File: src/rtl/enemy_wave_ctrl.sv
// Enemy-plane slot scheduler: timed spawns into free slots, downward motion,
// hit/health handling, explosion window and kill counting.
module enemy_wave_ctrl #(
  parameter int         N_SLOTS      = 4,
  parameter int         SPAWN_FRAMES = 90,
  parameter int         FALL_STEP    = 2,
  parameter int         Y_LIMIT      = 480,
  parameter int         INIT_HEALTH  = 3,
  parameter int         BOOM_FRAMES  = 16,
  parameter int         X_MAX        = 590,
  parameter logic [9:0] LFSR_SEED    = 10'h2A5
) (
  input  logic                   clk,
  input  logic                   rst,
  input  logic                   frame_tick,
  input  logic                   game_en,
  input  logic [N_SLOTS-1:0]     hit,
  output logic [N_SLOTS-1:0]     slot_en,
  output logic [N_SLOTS-1:0]     slot_boom,
  output logic [10*N_SLOTS-1:0]  slot_x,
  output logic [10*N_SLOTS-1:0]  slot_y,
  output logic [3*N_SLOTS-1:0]   slot_health,
  output logic                   spawn_pulse,
  output logic                   escape_pulse,
  output logic [7:0]             kills
);

  localparam int SW = $clog2(SPAWN_FRAMES + 1);
  localparam int BW = $clog2(BOOM_FRAMES + 1);

  typedef enum logic [1:0] {
    ST_IDLE   = 2'd0,
    ST_ACTIVE = 2'd1,
    ST_BOOM   = 2'd2
  } slot_state_t;

  slot_state_t     state_r    [N_SLOTS];
  slot_state_t     state_s    [N_SLOTS];
  logic [9:0]      x_r        [N_SLOTS];
  logic [9:0]      x_s        [N_SLOTS];
  logic [9:0]      y_r        [N_SLOTS];
  logic [9:0]      y_s        [N_SLOTS];
  logic [2:0]      health_r   [N_SLOTS];
  logic [2:0]      health_s   [N_SLOTS];
  logic [BW-1:0]   boom_cnt_r [N_SLOTS];
  logic [BW-1:0]   boom_cnt_s [N_SLOTS];

  logic [SW-1:0]   spawn_cnt_r, spawn_cnt_s;
  logic [9:0]      lfsr_r, lfsr_s, spawn_x_s;
  logic            spawn_try_s, spawn_found_s;
  logic [2:0]      spawn_idx_s;
  logic [3:0]      kill_cnt_s;
  logic [8:0]      kills_sum_s;
  logic [7:0]      kills_r, kills_s;
  logic            escape_s;
  logic [10:0]     y_sum_s;

  logic [N_SLOTS-1:0] slot_en_r, slot_boom_r;
  logic               spawn_pulse_r, escape_pulse_r;

  // Random source, spawn timer and lowest-index free-slot search
  always_comb begin
    lfsr_s        = {lfsr_r[8:0], lfsr_r[9] ^ lfsr_r[6]};
    spawn_x_s     = (lfsr_r <= 10'(X_MAX)) ? lfsr_r : (lfsr_r - 10'(X_MAX + 1));
    spawn_try_s   = 1'b0;
    spawn_cnt_s   = spawn_cnt_r;
    spawn_found_s = 1'b0;
    spawn_idx_s   = 3'd0;
    if (game_en && frame_tick) begin
      if (spawn_cnt_r == SW'(SPAWN_FRAMES - 1)) begin
        spawn_cnt_s = '0;
        spawn_try_s = 1'b1;
      end else begin
        spawn_cnt_s = spawn_cnt_r + SW'(1);
      end
    end else begin
      spawn_cnt_s = spawn_cnt_r;
    end
    // Only slots idle before this edge qualify, so a slot freed now waits a turn
    for (int i = N_SLOTS - 1; i >= 0; i--) begin
      if (state_r[i] == ST_IDLE) begin
        spawn_found_s = 1'b1;
        spawn_idx_s   = 3'(i);
      end else begin
        spawn_found_s = spawn_found_s;
      end
    end
  end

  // Per-slot next state: hits, fall, escape, explosion window, spawn commit
  always_comb begin
    kill_cnt_s = 4'd0;
    escape_s   = 1'b0;
    y_sum_s    = 11'd0;
    for (int i = 0; i < N_SLOTS; i++) begin
      state_s[i]    = state_r[i];
      x_s[i]        = x_r[i];
      y_s[i]        = y_r[i];
      health_s[i]   = health_r[i];
      boom_cnt_s[i] = boom_cnt_r[i];
      case (state_r[i])
        ST_IDLE: begin
          if (spawn_try_s && spawn_found_s && (spawn_idx_s == 3'(i))) begin
            state_s[i]  = ST_ACTIVE;
            x_s[i]      = spawn_x_s;
            y_s[i]      = 10'd0;
            health_s[i] = 3'(INIT_HEALTH);
          end else begin
            state_s[i] = ST_IDLE;
          end
        end
        ST_ACTIVE: begin
          if (!game_en) begin
            state_s[i] = ST_ACTIVE;
          end else if (hit[i] && (health_r[i] == 3'd1)) begin
            // Killing hit wins over motion on the same frame
            state_s[i]    = ST_BOOM;
            health_s[i]   = 3'd0;
            boom_cnt_s[i] = '0;
            kill_cnt_s    = kill_cnt_s + 4'd1;
          end else begin
            if (hit[i]) begin
              health_s[i] = health_r[i] - 3'd1;
            end else begin
              health_s[i] = health_r[i];
            end
            if (frame_tick) begin
              y_sum_s = {1'b0, y_r[i]} + 11'(FALL_STEP);
              if (y_sum_s >= 11'(Y_LIMIT)) begin
                state_s[i] = ST_IDLE;
                escape_s   = 1'b1;
              end else begin
                y_s[i] = y_sum_s[9:0];
              end
            end else begin
              y_s[i] = y_r[i];
            end
          end
        end
        ST_BOOM: begin
          if (game_en && frame_tick) begin
            if (boom_cnt_r[i] == BW'(BOOM_FRAMES - 1)) begin
              state_s[i] = ST_IDLE;
            end else begin
              boom_cnt_s[i] = boom_cnt_r[i] + BW'(1);
            end
          end else begin
            state_s[i] = ST_BOOM;
          end
        end
        default: begin
          state_s[i] = ST_IDLE;
        end
      endcase
    end
    kills_sum_s = {1'b0, kills_r} + {5'd0, kill_cnt_s};
    if (kills_sum_s > 9'd255) begin
      kills_s = 8'd255;
    end else begin
      kills_s = kills_sum_s[7:0];
    end
  end

  // State and output registers
  always_ff @(posedge clk or posedge rst) begin
    if (rst) begin
      for (int i = 0; i < N_SLOTS; i++) begin
        state_r[i]    <= ST_IDLE;
        x_r[i]        <= 10'd0;
        y_r[i]        <= 10'd0;
        health_r[i]   <= 3'd0;
        boom_cnt_r[i] <= '0;
      end
      spawn_cnt_r    <= '0;
      lfsr_r         <= LFSR_SEED;
      kills_r        <= 8'd0;
      slot_en_r      <= '0;
      slot_boom_r    <= '0;
      spawn_pulse_r  <= 1'b0;
      escape_pulse_r <= 1'b0;
    end else begin
      for (int i = 0; i < N_SLOTS; i++) begin
        state_r[i]     <= state_s[i];
        x_r[i]         <= x_s[i];
        y_r[i]         <= y_s[i];
        health_r[i]    <= health_s[i];
        boom_cnt_r[i]  <= boom_cnt_s[i];
        slot_en_r[i]   <= (state_s[i] == ST_ACTIVE);
        slot_boom_r[i] <= (state_s[i] == ST_BOOM);
      end
      spawn_cnt_r    <= spawn_cnt_s;
      lfsr_r         <= lfsr_s;
      kills_r        <= kills_s;
      spawn_pulse_r  <= spawn_try_s && spawn_found_s;
      escape_pulse_r <= escape_s;
    end
  end

  for (genvar g = 0; g < N_SLOTS; g++) begin : g_pack
    assign slot_x[10*g +: 10]     = x_r[g];
    assign slot_y[10*g +: 10]     = y_r[g];
    assign slot_health[3*g +: 3]  = health_r[g];
  end

  assign slot_en      = slot_en_r;
  assign slot_boom    = slot_boom_r;
  assign spawn_pulse  = spawn_pulse_r;
  assign escape_pulse = escape_pulse_r;
  assign kills        = kills_r;

endmodule

File: config.mk
export PLATFORM = asap7
export DESIGN_NAME = enemy_wave_ctrl
export DESIGN_NICKNAME = d
export VERILOG_FILES = /design/src/rtl/enemy_wave_ctrl.sv
export SDC_FILE = /design/constraint.sdc
export NUM_CORES = 1
export LEC_CHECK = 0
export BUFFER_PORTS_ARGS = -buffer_cell BUFx4_ASAP7_75t_R
export CAP_MARGIN = 20
export CORE_MARGIN = 1
export CORE_UTILIZATION = 50
export CORNER = BC
export CTS_BUF_LIST = BUFx4_ASAP7_75t_R BUFx8_ASAP7_75t_R
export DETAILED_ROUTE_END_ITERATION = 12
export PLACE_DENSITY = 0.75
export SLEW_MARGIN = 20
export SYNTH_ARGS = -nofsm -noshare
export SYNTH_HDL_FRONTEND = slang
export SYNTH_SLANG_ARGS = --single-unit
File: constraint.sdc
# times in ps, capacitances in fF
create_clock -name clk -period 495 [get_ports clk]
set_clock_uncertainty 15 [all_clocks]
set_input_delay 24.75 -clock clk [delete_from_list [all_inputs] [get_ports clk]]
set_output_delay 24.75 -clock clk [all_outputs]
set_load 5 [all_outputs]
==> implementation parameters, run 1 <==
Parameter                              Value

Flow run
  Max cap viols ... 0

Placement
  Post-DP HPWL ... around 1700 um
  Number of port buffers ... approximately 110
  Placed Instances ... approximately 1200
  Area post-placement ... 132.8 um2
  Final weighted congestion of routability-driven global placement ... around 0.6
  Post-Place Setup Slack ... 63.78 ps

Layout
  Cell area after layout ... 139.4 um2
  Nets@finish ... around 1100
  Final design utilization ... a little over three fifths
  Post-layout instance count excluding filler cells ... ~1200
  Layout-stage area growth over the synthesis result ... 23.29%
  Antenna diode count ... 0
  Share of layout cells above drive strength 1 ... between 20% and 30%

Worst setup path
  Worst setup SP type ... flop
  Maximum fanout along the worst path ... 6
  Crit path required time ... 524 ps
  Critical path's largest stage delay ... 54 ps
  Critical Path End Type ... flop
  Category of cells accounting for the largest share of critical-path delay ... simple AND/OR/NAND/NOR gates
  CP max-delay cell ... DFFASRHQNx1_ASAP7_75t_R
  Setup slack, reg-to-reg ... between 50 and 60 ps
  Arrival time reported for the critical path endpoint ... 465 ps
  Cells along the critical path ... INVx1 > AND5x1 > XOR2x2 > AO32x1 > AND3x1 > OAI21x1 > FAx1 > FAx1 > OR4x1 > OR2x2 > NOR2x1 > AOI211x1 > OAI21x1 > AND3x1
  Crit Path Class ... reg -> reg
  Total buffers and inverters traversed by the critical path ... 1

Synth
  Flip-flop cell with the highest count after synthesis ... DFFASRHQNx1_ASAP7_75t_R
  Avg Cell Area, Syn ... roughly 0.14 um2
  Number of warnings printed during yosys synthesis ... 1
  Gate count after technology mapping ... 831
  Post-synthesis sequential area ratio ... a little under half
  Netlist cell types ... 36
  Post-synthesis instance area ... approximately 110 um2
  Fraction of synthesis flops using an asynchronous set or reset pin ... 100.0%
  Yosys reg bits ... 143

Floorplan
  Die boundary height ... around 17 um
  Die Outline Area ... ~290 um2
  Count of boundary I/O pins ... about 120
  Effective utilization at floorplan ... between 50% and 60%
  Area of the core ... around 220 um2
  Number of placement rows ... 55
  Horiz. Die Dim ... ~17 um

Power
  Fraction of power consumed by combinational cells ... around two fifths
  Worst VDD drop ... ~4 mV
  NetSw ... 0.7551 mW
  Cell leakage power ... between 70 and 80 nW
  Pwr Total ... between 1.5 and 2 mW
  Cell internal power dissipation ... 1.013 mW
  Clock power frac ... around a fifth
  Switching part of the total ... 42.71%
  Total power per unit cell area ... about 13000 nW/um2
  Sequential share of power ... a little under two fifths

Global routing
  First-pass GRT wire length ... between 3000 and 4000 um
  Largest net degree at the start of global routing ... 47
  GR Util All Layers ... between 10% and 20%
  Vias in the first global route ... roughly 7700
  Grt ovf ... 0

Clocking
  CTS Buffer Depth ... 2
  Number of H-tree levels ... 4
  Reg clk slew, reported paths ... 15 ps
  Number of buffers inserted to repair setup after CTS ... 0
  Clock root buffer ... BUFx4_ASAP7_75t_R
  Number of gates resized after CTS ... 0
  Number of clock sinks ... 143
  Clock latency of the later-clocked register in the worst-skew pair ... about 60 ps
  Hold buffers post-CTS ... 13
  Number of buffers inserted during clock tree synthesis ... 17
  TritonCTS clock tree ... built

STA
  Relative slew slack ... between 30% and 40%
  Number of failing setup endpoints in the final timing report ... 0
  RSZ-0062 raised after global routing ... no
  Slew @ Worst Pin ... 195.4 ps
  Sum Neg Setup Slack ... 0 ps
  Post-layout worst setup margin ... about 58 ps
  Post-Route Hold Slack ... 6.082 ps
  Highest achievable clock rate ... 2290 MHz
  Number of failing hold endpoints at the final stage ... 0
  Final Max Slew Viols ... 0
  Clock period minus final worst setup slack ... between 400 and 500 ps
  Fraction of the cycle the final worst path needs ... between 80% and 90%

Drt
  Count of antenna-violating nets left after detailed routing ... 0
  M2 layer wirelength in the final routing ... around 850 um
  Drt first pass iters ... 4
  Avg WL per Cell ... 1.912 um
  DRC violation count after routing ... 0
  M3 wirelength from detailed routing ... ~1100 um
  Wirelength, routed ... ~2300 um
  M4 WL post-DR ... about 290 um
  Total via count in the routed design ... ~8400
  Initial DRC Count ... about 180
  Vias per cell ... around 6.9

Outcome
  Result of the run ... complete, no violations

Worst hold path
  Hold Crit Class ... in -> async
-- worst reg2reg max path: stages (launching register included) --
cell	delay [ps]
DFFASRHQNx1_ASAP7_75t_R	54
INVx1_ASAP7_75t_R	23
AND5x1_ASAP7_75t_R	45
XOR2x2_ASAP7_75t_R	31
AO32x1_ASAP7_75t_R	33
AND3x1_ASAP7_75t_R	26
OAI21x1_ASAP7_75t_R	11
FAx1_ASAP7_75t_R	25
FAx1_ASAP7_75t_R	33
OR4x1_ASAP7_75t_R	39
OR2x2_ASAP7_75t_R	24
NOR2x1_ASAP7_75t_R	18
AOI211x1_ASAP7_75t_R	15
OAI21x1_ASAP7_75t_R	13
AND3x1_ASAP7_75t_R	18
-- cell usage after synthesis, types with 13 or more instances --
cell type,number,area share [%]
NOR2x1_ASAP7_75t_R,29,2.2
DFFASRHQNx1_ASAP7_75t_R,143,48
OR4x1_ASAP7_75t_R,27,2.4
OA21x2_ASAP7_75t_R,39,3.5
AO21x1_ASAP7_75t_R,88,6.8
AOI21x1_ASAP7_75t_R,13,1.3
NAND2x1_ASAP7_75t_R,60,4.6
XNOR2x2_ASAP7_75t_R,15,2.1
AND3x1_ASAP7_75t_R,39,3.0
AND2x2_ASAP7_75t_R,56,4.3
OR2x2_ASAP7_75t_R,16,1.2
OAI21x1_ASAP7_75t_R,23,2.4
BUFx2_ASAP7_75t_R,26,1.7
INVx1_ASAP7_75t_R,151,5.8
OR3x1_ASAP7_75t_R,42,3.2
-- registers in the layout, summed over array words and instances, names as in the netlist --
name	flops
boom_cnt_r	20
spawn_pulse	1
kills	8
slot_boom	1
lfsr_r	10
state_r	7
escape_pulse	1
spawn_cnt_r	7
slot_y	36
slot_x	40
slot_health	12
-- kinds of logic after synthesis --
kind of cell	Yosys count	synth area share, %
AOI/OAI and AO/OA	195	17.92
xor gates and xnor gates	17	2.411
adders and majority gates	2	0.3611
buffers and inverters	181	7.905
DFF	143	47.94
other	2	0.07737
and+or+nand+nor	291	23.38
-- per-layer routing --
layer  part of all wire [%]  vias to the layer above  global-route usage (%)
M7                        0                        -                       0
M1                        -                     3133                       -
M3                       49                      568                   19.62
M6                        0                        0                       0
M4                       12                       82                   3.849
M2                       36                     4643                   23.74
M5                      2.5                        0                   2.455
-- final timing paths --
kind,from,end,cells after the start
max,state_r[4],kills[0],14
min,rst,slot_x[19],6
max reg2reg,state_r[4],kills[0],14
min reg2reg,lfsr_r[5],lfsr_r[6],1
max in group asynchronous,rst,slot_y[3],7
min in group clk,hit[1],slot_health[3],5
-- placed cells by master, fill, tap and decap left out, drive strengths merged --
cell type,netlist,routed
AO21,88,88
AOI22,4,4
NAND2,60,60
AO222,1,1
AOI221,2,2
OA21,39,39
INV,152,160
OA211,4,4
AOI21,13,13
AO221,5,5
OR4,28,28
NAND3,2,2
TIEHI,1,143
OR3,42,42
BUF,29,148
OAI22,2,2
OR5,2,2
XOR2,2,2
TIELO,1,4
OR2,16,16
AOI211,1,1
FA,2,2
CKINVDC,0,6
AND4,10,10
AND2,56,56
AND5,7,7
OAI21,23,23
XNOR2,15,15
AO22,3,3
AND3,39,39
NOR2,29,29
AO32,10,10
DFFASRHQN,143,143
-- final cells by class --
type                    instances  area, um2
fillers                      1212      82.73
flip-flops and latches        143      54.21
multi-input cells             505      49.83
repair buffers                131      13.43
inverters                     152      6.692
tie cells                     147      6.430
well taps                     110      3.208
clock buffers                  17      2.901
clock inverters                14      2.697
-- power by group through the flow --
stage	Sequential, mW	Clock (mW)	Combinational, mW
after floorplan	0.637	0	0.562
after global placement	0.659	0	0.736
after detailed placement	0.660	0	0.741
after CTS	0.651	0.377	0.746
after global routing	0.661	0.391	0.774
final	0.652	0.373	0.743
No activity file was read; power rests on OpenSTA's default activity.
==> inputs of run 2 (changes only) <==
- PLACE_DENSITY: 0.75 -> 0.78
- clock period: 495 -> 386 ps (I/O delays scaled with it)
==> implementation parameters, run 2 (synthesized netlist as in run 1, its figures left out) <==
Parameter                              Value

Clocking
  Clock latency of the later-clocked register in the worst-skew pair ... just over 60 ps
  Number of clock sinks ... approximately 140
  Number of H-tree levels ... 4
  Number of gates resized after CTS ... 0
  Clock root buffer ... BUFx4_ASAP7_75t_R
  Reg clk slew, reported paths ... about 16 ps
  TritonCTS clock tree ... built
  CTS Buffer Depth ... 2
  Number of buffers inserted during clock tree synthesis ... 17

STA
  Sum Neg Setup Slack ... 0 ps
  Number of failing hold endpoints at the final stage ... 5
  Post-layout worst setup margin ... ~9.6 ps
  Final Max Slew Viols ... 0
  Highest achievable clock rate ... 2657 MHz
  Clock period minus final worst setup slack ... between 300 and 400 ps
  RSZ-0062 raised after global routing ... no
  Relative slew slack ... about 65%
  Number of failing setup endpoints in the final timing report ... 0
  Post-Route Hold Slack ... -1.418 ps
  Slew @ Worst Pin ... 111.1 ps
  Fraction of the cycle the final worst path needs ... ~100%

Worst setup path
  Worst reg2reg path endpoint ... kills[0]
  Reg-to-reg critical path startpoint ... slot_health[1]
  Cells along the critical path ... AND2x2 > AND5x1 > XOR2x2 > AO32x1 > AND3x1 > OAI21x1 > FAx1 > FAx1 > OR4x1 > OR2x2 > NOR2x2 > AOI211x1 > OAI21x1 > AND3x1
  CP max-delay cell ... DFFASRHQNx1_ASAP7_75t_R
  Arrival time reported for the critical path endpoint ... 406 ps
  Worst setup SP type ... flop
  Critical path's largest stage delay ... approximately 45 ps
  Critical Path End Type ... flop
  Setup slack, reg-to-reg ... ~9.6 ps
  Maximum fanout along the worst path ... 5
  Crit Path Class ... reg -> reg
  Crit path required time ... 415 ps
  Depth of the worst register-to-register path ... 14

Drt
  Avg WL per Cell ... approximately 1.9 um
  Wirelength, routed ... around 2400 um
  Count of antenna-violating nets left after detailed routing ... 0
  Initial DRC Count ... between 200 and 250
  DRC violation count after routing ... 0
  Vias per cell ... slightly below 7
  Drt first pass iters ... 4
  Total via count in the routed design ... 8645

Placement
  Post-DP HPWL ... between 1500 and 2000 um
  Area post-placement ... around 140 um2
  Post-Place Setup Slack ... approximately 8 ps
  Number of port buffers ... between 100 and 150
  Final weighted congestion of routability-driven global placement ... roughly 0.56

Outcome
  Result of the run ... finished with violations
  Failing checks ... hold timing

Layout
  Flip-flop count of the largest register, all copies and words added ... 40
  Antenna diode count ... 0
  Most common cell after layout, fill and taps aside ... INVx1_ASAP7_75t_R
  Cell area after layout ... around 140 um2
  Number of fillers in the final layout ... about 1200
  Commonest non-fill, non-tap cells in the layout ... INVx1_ASAP7_75t_R (147), DFFASRHQNx1_ASAP7_75t_R (143), TIEHIx1_ASAP7_75t_R (143)
  Combined flip-flop and latch cell area ... 54.21 um2
  Layout-stage area growth over the synthesis result ... 26.15%
  Share of layout cells above drive strength 1 ... around 30%
  Area occupied by multi-input gates ... 50.07 um2
  Final design utilization ... between 60% and 70%
  Nets@finish ... 1144

Floorplan
  Horiz. Die Dim ... 17.04 um
  Die boundary height ... roughly 17 um
  Area of the core ... 222.1 um2
  Number of placement rows ... 55
  Count of boundary I/O pins ... between 100 and 150
  Effective utilization at floorplan ... between 50% and 60%
  Die Outline Area ... 290.3 um2

Global routing
  Largest net degree at the start of global routing ... between 40 and 50
  GR Util All Layers ... between 10% and 20%
  First-pass GRT wire length ... ~3900 um
  Grt ovf ... 0
  Vias in the first global route ... approximately 8000

Power
  Switching part of the total ... between 40% and 50%
  Cell internal power dissipation ... around 1.3 mW
  Fraction of power consumed by combinational cells ... between 40% and 50%
  Worst VDD drop ... about 4.7 mV
  Cell leakage power ... approximately 78 nW
  Pwr Total ... ~2.3 mW
  Clock power frac ... just over 20%
  Sequential share of power ... a little over a third
  NetSw ... between 0.9 and 1 mW
  Total power per unit cell area ... about 16000 nW/um2

Worst hold path
  Hold Crit Class ... in -> async

Flow run
  Max cap viols ... 0
## run 2: power groups by stage
stage          combinational [mW]  sequential, mW  clock (mW)
5_1_grt                      1.07           0.829       0.497
4_1_cts                      1.03           0.817       0.478
6_report                     1.03           0.818       0.477
2_1_floorplan               0.722           0.815           0
3_5_place_dp                 1.02           0.827           0
3_3_place_gp                 1.01           0.826           0
## run 2: how the worst max path moves through the flow
stage,startpoint,end,cells after the start
floorplan,state_r[6],kills[0],15
global placement,slot_health[1],kills[0],14
detailed placement,slot_health[4],kills[0],14
CTS,slot_health[1],kills[0],14
global route,slot_health[4],kills[0],14
finish,slot_health[1],kills[0],14
## run 2: stage by stage
stage,hold slack (ps),cells
6_report,-1.418,1257
3_5_place_dp,24.25,1203
4_1_cts,0.2667,1253
5_1_grt,0.2250,1257
2_1_floorplan,20.29,976
3_3_place_gp,23.62,1202
## run 2: final cells by class
class | count | share of cell area, %
Tie cell | 147 | 4.508
Tap cell | 110 | 2.249
Timing Repair Buffer | 168 | 11.48
Clock buffer | 17 | 2.034
Clock inverter | 15 | 1.901
Inverter | 152 | 4.722
Multi-Input combinational cell | 505 | 35.10
Sequential cell | 143 | 38.00
## run 2: what timing repair did
| item | CTS | global route |
|---|---|---|
| setup endpoints to repair | 0 | 1 |
| endpoints found under the hold margin | 65 | 0 |
| setup buffers | 0 | 4 |
| hold buffers | 18 | 0 |
## run 2: worst max-delay path: cells and delay by family, from the launching register on
| family | cells | cell delay (ps) |
|---|---|---|
| simple gates | 7 | 164 |
| compound gates | 4 | 62 |
| fa+ha+maj | 2 | 46 |
| flops | 1 | 45 |
| xor+xnor | 1 | 27 |
## run 2: metal layers
metal / up-vias / track usage (%) / wire length (um)
M1: 3208 / - / -
M2: 4794 / 24.16 / 865
M3: 564 / 20.69 / 1186
M4: 79 / 3.027 / 263
M5: 0 / 2.568 / 72
M6: 0 / 0 / 0
M7: - / 0 / 0
==> inputs of run 3 (changes only) <==
- CORE_ASPECT_RATIO: default -> 0.7
==> implementation parameters, run 3 (synthesized netlist as in run 1, its figures left out) <==
Parameter                              Value

Outcome
  Result of the run ... complete, no violations

Drt
  Count of antenna-violating nets left after detailed routing ... 0
  M2 layer wirelength in the final routing ... about 940 um
  Total via count in the routed design ... 8679
  Avg WL per Cell ... 1.945 um
  M4 WL post-DR ... approximately 360 um
  DRC violation count after routing ... 0
  Drt first pass iters ... 4
  M3 wirelength from detailed routing ... 1074 um
  Vias per cell ... between 6 and 7
  Initial DRC Count ... between 200 and 300
  Wirelength, routed ... about 2400 um

Global routing
  First-pass GRT wire length ... a little under 4000 um
  GR Util All Layers ... 10.32%
  M3 track utilization from global routing ... 17.90%
  Vias in the first global route ... 7664
  Layer with the highest usage ... M2
  Grt ovf ... 0
  M2 GRT Util ... ~27%
  M4 Use GR ... about 3.8%
  Largest net degree at the start of global routing ... 69

Layout
  Antenna diode count ... 0
  Flip-flop count of the largest register, all copies and words added ... 40
  Commonest non-fill, non-tap cells in the layout ... INVx1_ASAP7_75t_R (147), DFFASRHQNx1_ASAP7_75t_R (143), TIEHIx1_ASAP7_75t_R (143)
  Post-layout instance count excluding filler cells ... around 1200
  Share of layout cells above drive strength 1 ... between 30% and 40%
  Most common cell after layout, fill and taps aside ... INVx1_ASAP7_75t_R
  Nets@finish ... around 1200
  Layout-stage area growth over the synthesis result ... 24.75%
  Number of fillers in the final layout ... roughly 1200

Clocking
  TritonCTS clock tree ... built
  Number of gates resized after CTS ... 0
  Clock latency of the later-clocked register in the worst-skew pair ... between 60 and 70 ps
  Reg clk slew, reported paths ... 13 ps
  Number of clock sinks ... 143
  Number of buffers inserted during clock tree synthesis ... 17
  Clock root buffer ... BUFx4_ASAP7_75t_R
  Number of H-tree levels ... 4
  CTS Buffer Depth ... 2

Worst setup path
  Critical Path End Type ... flop
  Maximum fanout along the worst path ... 6
  Crit Path Class ... reg -> reg
  Arrival time reported for the critical path endpoint ... between 400 and 500 ps
  CP max-delay cell ... DFFASRHQNx1_ASAP7_75t_R
  Critical path's largest stage delay ... around 45 ps
  Cells along the critical path ... AND2x2 > AND5x2 > XOR2x2 > AO32x1 > AND3x1 > OAI21x1 > FAx1 > FAx1 > OR4x1 > OR2x2 > NOR2x2 > AOI211x1 > OAI21x1 > AND3x1
  Crit path required time ... slightly above 400 ps
  Worst setup SP type ... flop

Floorplan
  Area of the core ... approximately 220 um2
  Die Outline Area ... 291.2 um2
  Die boundary height ... 14.58 um
  Effective utilization at floorplan ... 50.78%
  Count of boundary I/O pins ... approximately 120
  Horiz. Die Dim ... roughly 20 um
  Number of placement rows ... 46

Power
  Pwr Total ... 2.307 mW
  Total power per unit cell area ... 16360 nW/um2
  Cell leakage power ... approximately 80 nW
  Worst VDD drop ... between 4 and 5 mV

Worst hold path
  Hold Crit Class ... in -> reg

STA
  Final Max Slew Viols ... 0
  Number of failing setup endpoints in the final timing report ... 0
  Number of failing hold endpoints at the final stage ... 0
  RSZ-0062 raised after global routing ... no
  Relative slew slack ... roughly three fifths
  Highest achievable clock rate ... 2662 MHz
  Fraction of the cycle the final worst path needs ... ~97%
  Slew @ Worst Pin ... 122.3 ps
  Clock period minus final worst setup slack ... about 380 ps

Placement
  Placed Instances ... between 1000 and 1500
  Final weighted congestion of routability-driven global placement ... just over 0.6
  Number of port buffers ... between 100 and 150
  Post-DP HPWL ... between 1500 and 2000 um

Flow run
  Max cap viols ... 0
## run 3: cell types whose count changed in the layout (fill, tap and decap cells not counted), sizes merged
cell / delta
BUF: +8
CKINVDC: -6
INV: +5
## run 3: metal layers
| layer | vias up | share of wire (%) |
|---|---|---|
| M1 | 3222 | - |
| M2 | 4727 | 39 |
| M3 | 647 | 44 |
| M4 | 83 | 15 |
| M5 | 0 | 2.3 |
| M6 | 0 | 0 |
| M7 | - | 0 |
## run 3: final cells by class
type / count / area, um2 / area share, %
Clock inverter: 14 / 1.123 / 0.7959
Tap cell: 92 / 2.683 / 1.902
Multi-Input combinational cell: 505 / 50.07 / 35.50
Inverter: 152 / 6.736 / 4.776
Timing Repair Buffer: 175 / 16.80 / 11.91
Sequential cell: 143 / 54.21 / 38.43
Tie cell: 147 / 6.430 / 4.559
Clock buffer: 18 / 3.003 / 2.129
## run 3: report_power, final
group | internal, mW | switching (mW)
clock network | 0.220 | 0.229
registers | 0.657 | 0.158
logic | 0.469 | 0.573
## run 3: stage by stage
step	setup TNS, ps	util, %	instance area [um2]	hold slack, ps	worst slack, ps
floorplan	-24.11	-	119.7	20.29	-24.11
global placement	-0.7274	60.83	135.4	22.61	-0.7274
detailed placement	-5.325	60.83	135.4	23.18	-5.325
CTS	0	63.28	140.9	0.6850	10.94
global route	0	63.34	141.0	0.8435	0.6846
finish	0	63.34	141.0	4.100	10.35
## run 3: critical path, delay by kind of cell (launching register included)
kind | cells | cell delay, ps
simple gates | 7 | 164
compound gates | 4 | 63
fa+ha+maj | 2 | 47
flops | 1 | 45
xor+xnor | 1 | 25
## run 3: path summary, 6_finish.rpt
check,startpoint,endpoint,slack (ps),cells past startpoint
max,slot_health[4],kills[0],10,14
min,hit[0],slot_health[1],4,5
max reg2reg,slot_health[4],kills[0],10,14
min reg2reg,lfsr_r[5],lfsr_r[6],20,1
max in group asynchronous,rst,slot_y[4],263,8
min in group asynchronous,rst,lfsr_r[9],14,7
## run 3: what timing repair did
action                     in CTS  in global routing
hold buffers                   17                  2
setup endpoints to repair       1                  0
setup buffers                   1                  0
hold endpoints to repair       60                  4
